## src/rtl/or_n_irq_aggregator.sv

```systemverilog
// or_n_irq_aggregator
// Collects WIDTH request/interrupt lines into one CPU interrupt output.
// Each line is synchronised into clk, then handled in one of two modes:
//   level channel : pending follows the synchronised line
//   edge channel  : a rising edge sets a sticky pending bit that is cleared
//                   by software through clr_stb/clr_bits
// The masked pending bits are ORed together. The result drives a small FSM
// that holds out high for at least STRETCH cycles, so a slow poll still sees it.
//
// Handshake / timing contract:
//   in_req may be asynchronous to clk. Pulses shorter than one clk period
//   may be lost. mask, clr_stb and clr_bits are synchronous to clk.
//   clr_stb is a single-cycle strobe, and clr_bits is looked at only while
//   clr_stb is high. A rising edge and a clear on the same bit in the same
//   cycle leave that bit set. Both pending and out are registered.
//   A change on in_req reaches out after SYNC_STAGES+2 clock edges.
module or_n_irq_aggregator #(
    parameter int               WIDTH       = 8,
    parameter int               SYNC_STAGES = 2,
    parameter logic [WIDTH-1:0] EDGE_MASK   = '0,
    parameter int               STRETCH     = 4
) (
    input  logic             clk,
    input  logic             reset,
    input  logic [WIDTH-1:0] in_req,
    input  logic [WIDTH-1:0] mask,
    input  logic             clr_stb,
    input  logic [WIDTH-1:0] clr_bits,
    output logic [WIDTH-1:0] pending,
    output logic             out
);

    // The stretch counter is ceil(log2(STRETCH)) bits wide, with a minimum of one bit.
    localparam int CNT_W = (STRETCH > 1) ? $clog2(STRETCH) : 1;
    localparam logic [CNT_W-1:0] CNT_LOAD = CNT_W'(STRETCH - 1);

    typedef enum logic {
        IDLE   = 1'b0,
        ACTIVE = 1'b1
    } state_t;

    logic [WIDTH-1:0] sync_q [SYNC_STAGES];
    logic [WIDTH-1:0] s;
    logic [WIDTH-1:0] h;
    logic [WIDTH-1:0] rise;
    logic [WIDTH-1:0] pending_q;
    logic [WIDTH-1:0] pending_d;
    logic             any;

    state_t           state;
    state_t           state_d;
    logic [CNT_W-1:0] cnt;
    logic [CNT_W-1:0] cnt_d;

    // Synchroniser chain: stage 0 samples the raw lines, and the last stage is s.
    always_ff @(posedge clk or posedge reset) begin
        if (reset) begin
            for (int k = 0; k < SYNC_STAGES; k++) begin
                sync_q[k] <= '0;
            end
        end else begin
            sync_q[0] <= in_req;
            for (int k = 1; k < SYNC_STAGES; k++) begin
                sync_q[k] <= sync_q[k-1];
            end
        end
    end

    assign s    = sync_q[SYNC_STAGES-1];
    assign rise = s & ~h;

    // Edge history. It resets to 0, so a line that is already high when reset
    // is released counts as a rising edge.
    always_ff @(posedge clk or posedge reset) begin
        if (reset) begin
            h <= '0;
        end else begin
            h <= s;
        end
    end

    // Next pending value for each bit. In an edge channel, a set beats a clear.
    // A level channel ignores clears.
    always_comb begin
        pending_d = pending_q;
        for (int i = 0; i < WIDTH; i++) begin
            if (EDGE_MASK[i]) begin
                if (rise[i]) begin
                    pending_d[i] = 1'b1;
                end else if (clr_stb && clr_bits[i]) begin
                    pending_d[i] = 1'b0;
                end
            end else begin
                pending_d[i] = s[i];
            end
        end
    end

    // Pending flag register, shown to software unmasked.
    always_ff @(posedge clk or posedge reset) begin
        if (reset) begin
            pending_q <= '0;
        end else begin
            pending_q <= pending_d;
        end
    end

    assign pending = pending_q;
    assign any     = |(pending_q & mask);

    // Registers for the output FSM state and the stretch counter.
    always_ff @(posedge clk or posedge reset) begin
        if (reset) begin
            state <= IDLE;
            cnt   <= '0;
        end else begin
            state <= state_d;
            cnt   <= cnt_d;
        end
    end

    // Next state for the stretch FSM. The counter is loaded once on entry to
    // ACTIVE and then counts down to zero, where it stays. The FSM returns to
    // IDLE only when the count has run out and nothing is requesting.
    always_comb begin
        state_d = state;
        cnt_d   = cnt;
        case (state)
            IDLE: begin
                if (any) begin
                    state_d = ACTIVE;
                    cnt_d   = CNT_LOAD;
                end
            end
            ACTIVE: begin
                if (cnt != '0) begin
                    cnt_d = cnt - 1'b1;
                end else if (!any) begin
                    state_d = IDLE;
                end
            end
            default: begin
                state_d = IDLE;
                cnt_d   = '0;
            end
        endcase
    end

    // out is a decode of the state register, so it comes straight from a flop.
    assign out = (state == ACTIVE);

endmodule

```

## config.mk

```make
export PLATFORM = ihp-sg13g2
export DESIGN_NAME = or_n_irq_aggregator
export DESIGN_NICKNAME = d
export VERILOG_FILES = /design/src/rtl/or_n_irq_aggregator.sv
export SDC_FILE = /design/constraint.sdc
export NUM_CORES = 1
export LEC_CHECK = 0
export BUFFER_PORTS_ARGS = -buffer_cell sg13g2_buf_2
export CAP_MARGIN = 15
export CORE_MARGIN = 18
export CORE_UTILIZATION = 30
export DETAILED_ROUTE_END_ITERATION = 16
export GPL_ROUTABILITY_DRIVEN = 0
export PLACE_DENSITY = 0.54
export SKIP_LAST_GASP = 1
export SYNTH_ARGS = -nofsm -noshare
export SYNTH_HDL_FRONTEND = slang
export SYNTH_SLANG_ARGS = --single-unit
```

## constraint.sdc

```tcl
create_clock -name clk -period 0.8 [get_ports clk]
set_clock_uncertainty 0.1 [all_clocks]
set_input_delay 0.12 -clock clk [delete_from_list [all_inputs] [get_ports clk]]
set_output_delay 0.12 -clock clk [all_outputs]
set_load 0.1 [all_outputs]
```

### Word level (Yosys, flattened, before mapping)

Cells that the tools add are included.

* bits in registers: 27
* input port bits: 27
* output and inout bits: 9
* logic and storage cells: 19

* reduce and logical (&&, ||, !) cells: 3
* $add $sub $neg: 1
* mux-type cells: 6
* bitwise gates (word level): 2
* eq/ne operators: 2

Operator list (number)
* bitwise AND 8 bit: 1
* OR reduction 8 bit: 1
* two-way mux 2 bit: 2
* case mux 2 bit (2 select lines): 1
* two-way mux 1 bit: 2
* != test 2 x 1 -> 1 bit, second input constant: 1
* != test 2 bit, second input constant: 1
* case mux 1 bit (2 select lines): 1
* AND reduction 2 bit: 1
* nonzero test 2 bit: 1
* subtractor 2 x 1 -> 2 bit, second input constant: 1
* NOT 1 bit: 1

### Longest topological paths before layout

Gate-level depths: netlist of the first run.

* word-level depth: 5
* mapped depth: 3
* gate-level depth less buffers: 3

### Least setup slack after synthesis of the first run

No wires, ideal clock.

* path type: reg-to-reg
* start point: register pending_q[1] (netlist: pending[1])
* end point: register cnt[1]
* setup time: 151 ps
* cell stages (with the launch flop): 4
* clock period less this slack: 1061 ps
* data required time: 549 ps
* data arrival time: 810 ps
* buffers on the path: 0
* slack: -261 ps
* path through: dfrbpq_1 > a22oi_1 > and4_1 > a22oi_1

* longest elaborated chain between the ends: 4

RTL lines
* start: declaration: RTL line 46 `logic [WIDTH-1:0] pending_q;`
* start signal: assignment: RTL line 104 `pending_q <= pending_d;`
* bitwise AND 8 bit: RTL line 109 `assign any = |(pending_q & mask);`
* OR reduction 8 bit: RTL line 109
* != test 2 bit (no source line)
* AND reduction 2 bit (no source line)
* end signal: assignment: RTL line 118 `cnt <= cnt_d;`
* end: declaration: RTL line 52 `logic [CNT_W-1:0] cnt;`

No other way between the ends.
A chain may end at the register's enable or synchronous reset.

### Worst setup path in the final report of the first run

* start point: register pending_q[7] (netlist: pending[7])
* end point: register cnt[1]

The elaborated chain is that of the path after synthesis.

==> flow_metrics.tcl, run 1 <==
set metrics [dict create \
    status "finished with violations" \
    violations "setup timing" \
    cts_made_buffers 5 \
    first_pass_iters 3 \
    drc 0 \
    cp-end-kind "register" \
    crit_type "reg2reg" \
    grt_pass1_vias 511 \
    syn_avg_cell_area_um2 34.9 \
    drt_wl_total_um 2070 \
    die_w_um 106 \
    dieArea_um2 11200 \
    dr.first_iter.drc_count 14 \
    yosys_warnings 1 \
    startpoint_type "register" \
    syn_to_final_growth_pct 38.9 \
    worstMarginPinSlew_ps 123 \
    cp.required_ps 760 \
    tap-cell-count 0 \
    hold_viol_final 0 \
    pre_cts_slack_ps -13.2 \
    cap_violations 0 \
    avgRoutedWirePerCell_um 23.6 \
    powerDensity_nw_per_um2 1280 \
    final_core_util_pct 43.0 \
    slew_headroom_pct 95.1 \
    die_height_um 106 \
    syn_inst 42 \
    synth-seq-area-share_pct 90.2 \
    num_vias 439 \
    fill_cells 263 \
    finalMaxSlewViolations 0 \
    fanout_violations 0 \
    grt_start_max_net_pins 9 \
    synthMuxAreaShare_pct 0 \
    layout_min_cycle_time_ps 824 \
    placed_cells 71 \
    viasPerCell 4.99 \
    worst_slack_ps -23.9 \
    setup_viol 2 \
    clock_sinks 27 \
    period_share_pct 103 \
    grt_overflow 0 \
    hold_path_class "in2async" \
    synth-xor-area-share_pct 0 \
    start_util_pct 31.0 \
    cts.clk_slew.worst_paths_ps 40 \
    num_rows 18 \
    synth_comb_area_leader "compound AO/OA/AOI/OAI gates" \
    clockRootBuffer "buf_4" \
    cts_tree "done" \
    fin_cells 88 \
    grt_usage_pct 2.98 \
    cp_max_fo 2 \
    total_power_mw 2.61 \
    fp.coreArea_um2 4740 \
    syn-cell-area_um2 1470 \
    io_buffers 26 \
    wl_metal3_um 793 \
    rsz0062_at_grt "yes" \
    grt_pass1_wl_um 3360 \
    clk_latency_ps 190 \
    postRouteAntennaNets 0 \
    clockBufferDepth 2 \
    synth_cell_types 10 \
    ys_seq_elements 27 \
    synth_nets 69 \
    dr_wl_metal4_um 18 \
    cts_max_level 2 \
    synthSimpleGateAreaFrac_pct 3.96 \
    fmax_mhz 1210 \
    layout-drive-gt1-share_pct 50.0 \
    whs_ps 75.2 \
    io-pin-count 36 \
    antenna_found_initial 0 \
    n_antenna_cell 0 \
    hpwl_um 1540 \
    synth-compound-area-share_pct 5.06 \
    nets 114 \
    power.leakage_nw 187 \
    wl_metal2_um 1260 \
    ir_worst_vdd_uv 14300 \
    cp.arrival_ps 790 \
]
-- metrics by stage --
step	area [µm²]	setup TNS, ps
CTS	2020	-14.9
global placement	1750	0
floorplan	1480	-200
detailed placement	1750	-13.2
global route	2040	-131
finish	2040	-33.4
-- synth_stat cells --
library cell,number,area [µm²]
a22oi_1,6,65.1
o21ai_1,1,9.07
nand2b_1,1,9.07
nand2_1,1,7.26
nor2_1,1,7.26
and4_1,1,14.5
inv_1,2,10.9
dfrbpq_1,27,1320
and2_1,1,9.07
nand4_1,1,10.9
-- per-layer routing --
layer	up-vias	share of wire [%]	global-route usage (%)
Metal1	260	-	-
Metal2	171	61	7.97
Metal3	8	38	4.40
Metal4	0	0.87	0
Metal5	-	0	0
-- where the power goes --
part	total, mW	switching (mW)	internal, mW
Clock	0.519	0.257	0.262
Combinational	0.210	0.124	0.0854
Sequential	1.88	0.0180	1.86
Total	2.61	0.399	2.21
-- area by class of cell --
type                            instances  area (µm²)  share of cell area, %
Clock buffer                            7        87.1                   4.28
Clock inverter                          1        5.44                  0.267
Timing Repair Buffer                   38         459                   22.5
Sequential cell                        27        1340                   65.8
Multi-Input combinational cell         13         132                   6.51
Inverter                                2        12.7                  0.624
-- sequential cells by signal (all words and copies together), names as in the netlist --
name and count:
cnt 2, pending_d 8, out 1, pending 8, sync_q 8
-- cell usage in the layout (no fill, tap or decap) --
cell type,count
dfrbpq_1,18
dlygate4sd3_1,8
buf_2,20
a22oi_1,6
inv_2,1
nor2_1,1
nand2_1,1
buf_8,1
buf_1,3
nand2b_1,1
o21ai_1,1
and2_1,1
buf_4,13
inv_1,2
nand4_1,1
and4_1,1
dfrbpq_2,9
-- critical path, stage by stage (launching register included) --
cell,delay (ps)
dfrbpq_2,190
a22oi_1,120
and4_1,210
a22oi_1,90
-- timing repair --
item,4_1_cts,5_1_grt
setup endpoints to repair,10,3
cloned,0,0
hold endpoints to repair,8,0
hold buffers,8,0
resized for setup,9,1
setup buffers,0,1
pin swaps,1,2
-- final timing paths --
path | start | to | slack, ps | cells past startpoint
worst min register to register | sync_q[9]$_DFF_PP0_ | pending_d[1]$_DFF_PP0_ | 100 | 0
min in group clk | mask[1] | out$_DFF_PP0_ | 80 | 3
worst max register to register | pending[7]$_DFF_PP0_ | cnt[1]$_DFFE_PP0P_ | -20 | 3
worst max-delay path | pending[7]$_DFF_PP0_ | cnt[1]$_DFFE_PP0P_ | -20 | 3
max in group asynchronous | reset | cnt[0]$_DFFE_PP0P_ | 330 | 3
worst min-delay path | reset | sync_q[14]$_DFF_PP0_ | 80 | 2
-- kinds of logic (layout without fill, tap and decap cells) --
group	count (synthesis)	in the layout
buf+inv	2	48
flops	27	27
compound gates	7	7
simple gates	6	6
Power figures use the tool's default switching activity.
==> inputs of run 2 (changes only) <==
MAX_ROUTING_LAYER = Metal4   (was default)
PLACE_DENSITY = 0.52   (was 0.54)
clock period = 1 ns   (was 0.8 ns; I/O delays follow)
==> run 2 against run 1 <==
  * Setup slack gained 120 ps
  * Combinational power shrank 27%
  * The flow now finishes without violations
  * Via count shrank 3.0%
==> flow_metrics.tcl, run 2 (synthesis gave the netlist of run 1 again) <==
set metrics [dict create \
    cp_num_cells 1 \
    io_buffers 26 \
    crit_path_start "out$_DFF_PP0_" \
    combPwrFrac_pct 7.4 \
    status "completed" \
    fanout_violations 0 \
    crit_buf_inv 1 \
    p_int_mw 1.75 \
    power.leakage_nw 185 \
    placed_cells 71 \
    drc 0 \
    cp.arrival_ps 660 \
    final_common_cell "buf_2" \
    clk_latency_ps 190 \
    antenna_found_initial 0 \
    clockBufferDepth 2 \
    die_w_um 106 \
    final_cell_mix "buf_2 (29), dfrbpq_1 (19), dlygate4sd3_1 (8), dfrbpq_2 (8), a22oi_1 (6)" \
    whs_path_depth 3 \
    fin_cells 87 \
    crit_family "buffers and inverters" \
    grt_pass1_vias 467 \
    reg2reg_depth 3 \
    viasPerCell 4.90 \
    hpwl_um 1460 \
    setup_viol 0 \
    syn_to_final_growth_pct 34.2 \
    clock_sinks 27 \
    dr.first_iter.drc_count 25 \
    grt_usage_pct 3.78 \
    n_antenna_cell 0 \
    dieArea_um2 11200 \
    final_core_util_pct 41.5 \
    clockPowerShare_pct 20.1 \
    layout_min_cycle_time_ps 908 \
    ir_worst_vdd_uv 6170 \
    cts_max_level 2 \
    cp_max_fo 5 \
    avgRoutedWirePerCell_um 22.1 \
    r2r_start "pending[1]$_DFF_PP0_" \
    tap-cell-count 0 \
    clockRootBuffer "buf_4" \
    die_height_um 106 \
    rsz0062_at_grt "no" \
    fin_setup_tns_ps 0 \
    slew_headroom_pct 91.3 \
    crit_path_cell_trace "buf_2" \
    power_frac_seq_pct 72.5 \
    cts_made_buffers 5 \
    power.switching_mw 0.315 \
    grt_overflow 0 \
    period_share_pct 90.8 \
    powerDensity_nw_per_um2 1050 \
    startpoint_type "register" \
    finalMaxSlewViolations 0 \
    num_rows 18 \
    num_vias 426 \
    io-pin-count 36 \
    hold_viol_final 0 \
    switching_share_pct 15.2 \
    start_util_pct 31.0 \
    fmax_mhz 1100 \
    cp-end-kind "output port" \
    hp-start "mask[3]" \
    crit_type "reg2out" \
    fp.coreArea_um2 4740 \
    nets 113 \
    cts_tree "done" \
    cpMaxStageDelayCell "buf_2" \
    critPathMaxStageDelay_ps 240 \
    cp.required_ps 750 \
    cap_violations 0 \
    postRouteAntennaNets 0 \
    worstMarginPinSlew_ps 217 \
    grt_pass1_wl_um 3000 \
    first_pass_iters 2 \
    grt_start_max_net_pins 9 \
    drt_wl_total_um 1930 \
    hold_path_class "in2reg" \
    layout-drive-gt1-share_pct 48.3 \
    cts_setup_buffers 0 \
    cts.clk_slew.worst_paths_ps 40 \
]
## run 2: changes by cell type in the layout (fill, tap and decap cells not counted)
cell,change
inv_1,+1
buf_1,-1
buf_4,-8
buf_8,-1
dfrbpq_2,-1
inv_2,-1
buf_2,+9
dfrbpq_1,+1
## run 2: power groups by stage
stage	Combinational [mW]	Sequential [mW]	Clock, mW
final	0.153	1.50	0.415
after global placement	0.134	1.52	0
after global routing	0.163	1.50	0.478
after floorplan	0.0263	1.58	0
after detailed placement	0.136	1.52	0
after CTS	0.155	1.50	0.436
## run 2: final timing paths
| kind | to | slack (ps) |
|---|---|---|
| worst min-delay path | out$_DFF_PP0_ | 90 |
| min in group asynchronous | pending[5]$_DFF_PP0_ | 140 |
| worst max register to register | cnt[1]$_DFFE_PP0P_ | 200 |
| max in group asynchronous | out$_DFF_PP0_ | 460 |
| worst min register to register | pending_d[6]$_DFF_PP0_ | 100 |
| worst max-delay path | out | 90 |
## run 2: final cells by class
cell class / count / area [µm²]
fillers: 282 / 2770
flip-flops and latches: 27 / 1340
repair buffers: 37 / 394
multi-input cells: 13 / 132
clock buffers: 7 / 87.1
inverters: 2 / 10.9
clock inverters: 1 / 5.44
## run 2: routing by layer
layer | share of wire, % | global-route usage [%] | wire length [µm]
Metal2 | 54 | 6.65 | 1040
Metal3 | 45 | 4.47 | 870
Metal4 | 0.52 | 0 | 10
Metal5 | 0 | - | 0
## run 2: per-stage QoR
stage,instance area [µm²],power [mW],hold WS [ps],setup slack [ps]
floorplan,1480,1.60,82.2,75.1
global placement,1740,1.65,83.9,173
detailed placement,1740,1.65,84.1,171
CTS,1970,2.09,87.6,79.9
global route,1970,2.14,101,43.3
finish,1970,2.07,93.0,91.9
## run 2: timing repair
action | CTS | global route
endpoints found under the hold margin | 8 | 0
hold buffers | 8 | 0
endpoints found under the setup margin | 0 | 0
resized for setup | 0 | 0
==> inputs of run 3 (changes only) <==
==> constraint.sdc (replaced) <==
create_clock -name clk -period 1 [get_ports clk]
set_clock_uncertainty 0.1 [all_clocks]
set_input_delay 0.2 -clock clk [delete_from_list [all_inputs] [get_ports clk]]
set_output_delay 0.2 -clock clk [all_outputs]
set_load 0.1 [all_outputs]
==> run 3 against run 2 <==
  * Sequential cell count unchanged
  * Combinational power barely moved
  * Non-clock buffer count did not move
  * Highest routed layer unchanged
==> flow_metrics.tcl, run 3 (synthesis gave the netlist of run 1 again) <==
set metrics [dict create \
    ir_worst_vdd_uv 6170 \
    placed_cells 71 \
    tap-cell-count 0 \
    power.leakage_nw 185 \
    grt_usage_pct 3.78 \
    dieArea_um2 11200 \
    place_area_um2 1740 \
    fin_cells 87 \
    die_height_um 106 \
    postRouteAntennaNets 0 \
    reg2reg_slack_ps 200 \
    clockBufferDepth 2 \
    nets 113 \
    fmax_mhz 1090 \
    final_cell_mix "buf_2 (28), dfrbpq_1 (19), dlygate4sd3_1 (8), dfrbpq_2 (8)" \
    grt_pass1_vias 467 \
    drc 0 \
    fp.coreArea_um2 4740 \
    cpMaxStageDelayCell "dfrbpq_1" \
    powerDensity_nw_per_um2 1050 \
    grt_overflow 0 \
    cp.required_ps 700 \
    critPathMaxStageDelay_ps 230 \
    drt_wl_total_um 1930 \
    hold_path_end "pending_d[6]$_DFF_PP0_" \
    die_w_um 106 \
    grt_pass1_wl_um 3000 \
    hold_viol_final 0 \
    crit_path_cell_trace "buf_4" \
    layout-drive-gt1-share_pct 48.3 \
    avgRoutedWirePerCell_um 22.1 \
    setup_viol 0 \
    rsz0062_at_grt "no" \
    final_area_um2 1970 \
    cp_max_fo 5 \
    cts_made_buffers 5 \
    finalMaxSlewViolations 0 \
    viasPerCell 4.90 \
    clock_sinks 27 \
    final_common_cell "buf_2" \
    first_pass_iters 2 \
    r2r_start "pending[1]$_DFF_PP0_" \
    use_metal4_pct 0 \
    worstMarginPinSlew_ps 217 \
    clockRootBuffer "buf_4" \
    crit_buf_inv 1 \
    fin_setup_tns_ps 0 \
    period_share_pct 91.7 \
    hold_path_class "reg2reg" \
    metal3_usage_pct 4.47 \
    io_buffers 26 \
    grt_busiest_layer "Metal2" \
    cts_tree "done" \
    reg2reg_depth 3 \
    fill_cells 282 \
    num_vias 426 \
    hpwl_um 1460 \
    use_metal2_pct 6.65 \
    clk_latency_ps 190 \
    cp-end-kind "output port" \
    crit_type "reg2out" \
    cap_violations 0 \
    cts_max_level 2 \
    startpoint_type "register" \
    hp-start "sync_q[14]$_DFF_PP0_" \
    fanout_violations 0 \
    grt_start_max_net_pins 9 \
    start_util_pct 31.0 \
    multi_input_area_um2 132 \
    num_rows 18 \
    n_antenna_cell 0 \
    regToRegEndpoint "cnt[1]$_DFFE_PP0P_" \
    io-pin-count 36 \
    antenna_found_initial 0 \
    layout_min_cycle_time_ps 917 \
    syn_to_final_growth_pct 34.5 \
    cts.clk_slew.worst_paths_ps 40 \
    dr.first_iter.drc_count 28 \
    slew_headroom_pct 91.3 \
    whs_path_depth 0 \
    cp.arrival_ps 620 \
    status "completed" \
    final-seq-area_um2 1340 \
    crit_family "flip-flops" \
]
==> run 3: worst max path at each step <==
stage / startpoint / cells after the start / slack, ps / endpoint
2_1_floorplan: reset / 1 / 30 / cnt[0]$_DFFE_PP0P_
3_3_place_gp: mask[6] / 4 / 120 / cnt[1]$_DFFE_PP0P_
3_5_place_dp: mask[6] / 4 / 120 / cnt[0]$_DFFE_PP0P_
4_1_cts: out$_DFF_PP0_ / 1 / 30 / out
5_1_grt: out$_DFF_PP0_ / 1 / 40 / out
6_report: out$_DFF_PP0_ / 1 / 80 / out
==> run 3: final cells by class <==
type,count,area share [%]
clock inverters,1,0.276
clock buffers,7,4.42
repair buffers,37,20.2
multi-input cells,13,6.72
inverters,2,0.552
flip-flops and latches,27,67.8
==> run 3: report_power, final <==
| group | internal, mW | switching (mW) |
|---|---|---|
| clock | 0.210 | 0.205 |
| combinational | 0.0576 | 0.0963 |
| sequential | 1.49 | 0.0138 |
==> run 3: worst reg2reg max path: stages, from the launching register on <==
cell	delay, ps
dfrbpq_2	190
a22oi_1	110
and4_1	200
a22oi_1	80
==> run 3: routing by layer <==
metal / routed length (µm) / up-vias / part of all wire [%]
Metal5: 0 / - / 0
Metal4: 10 / 0 / 0.52
Metal3: 870 / 2 / 45
Metal2: 1040 / 168 / 54
Metal1: - / 256 / -
==> run 3: what timing repair did <==
action / in CTS / in global routing
setup buffers: 0 / 0
endpoints found under the setup margin: 0 / 1
resized for setup: 0 / 1
endpoints found under the hold margin: 8 / 0
hold buffers: 8 / 0
==> run 3: per-stage QoR <==
| stage | util, % | power (mW) | hold slack (ps) | setup WS, ps |
|---|---|---|---|---|
| 3_3_place_gp | 36.8 | 1.65 | 83.9 | 123 |
| 6_report | 41.6 | 2.07 | 96.4 | 83.3 |
| 5_1_grt | 41.6 | 2.14 | 101 | 37.3 |
| 4_1_cts | 41.5 | 2.09 | 97.2 | 29.9 |
| 2_1_floorplan | - | 1.60 | 83.6 | 26.0 |
| 3_5_place_dp | 36.8 | 1.65 | 84.1 | 121 |
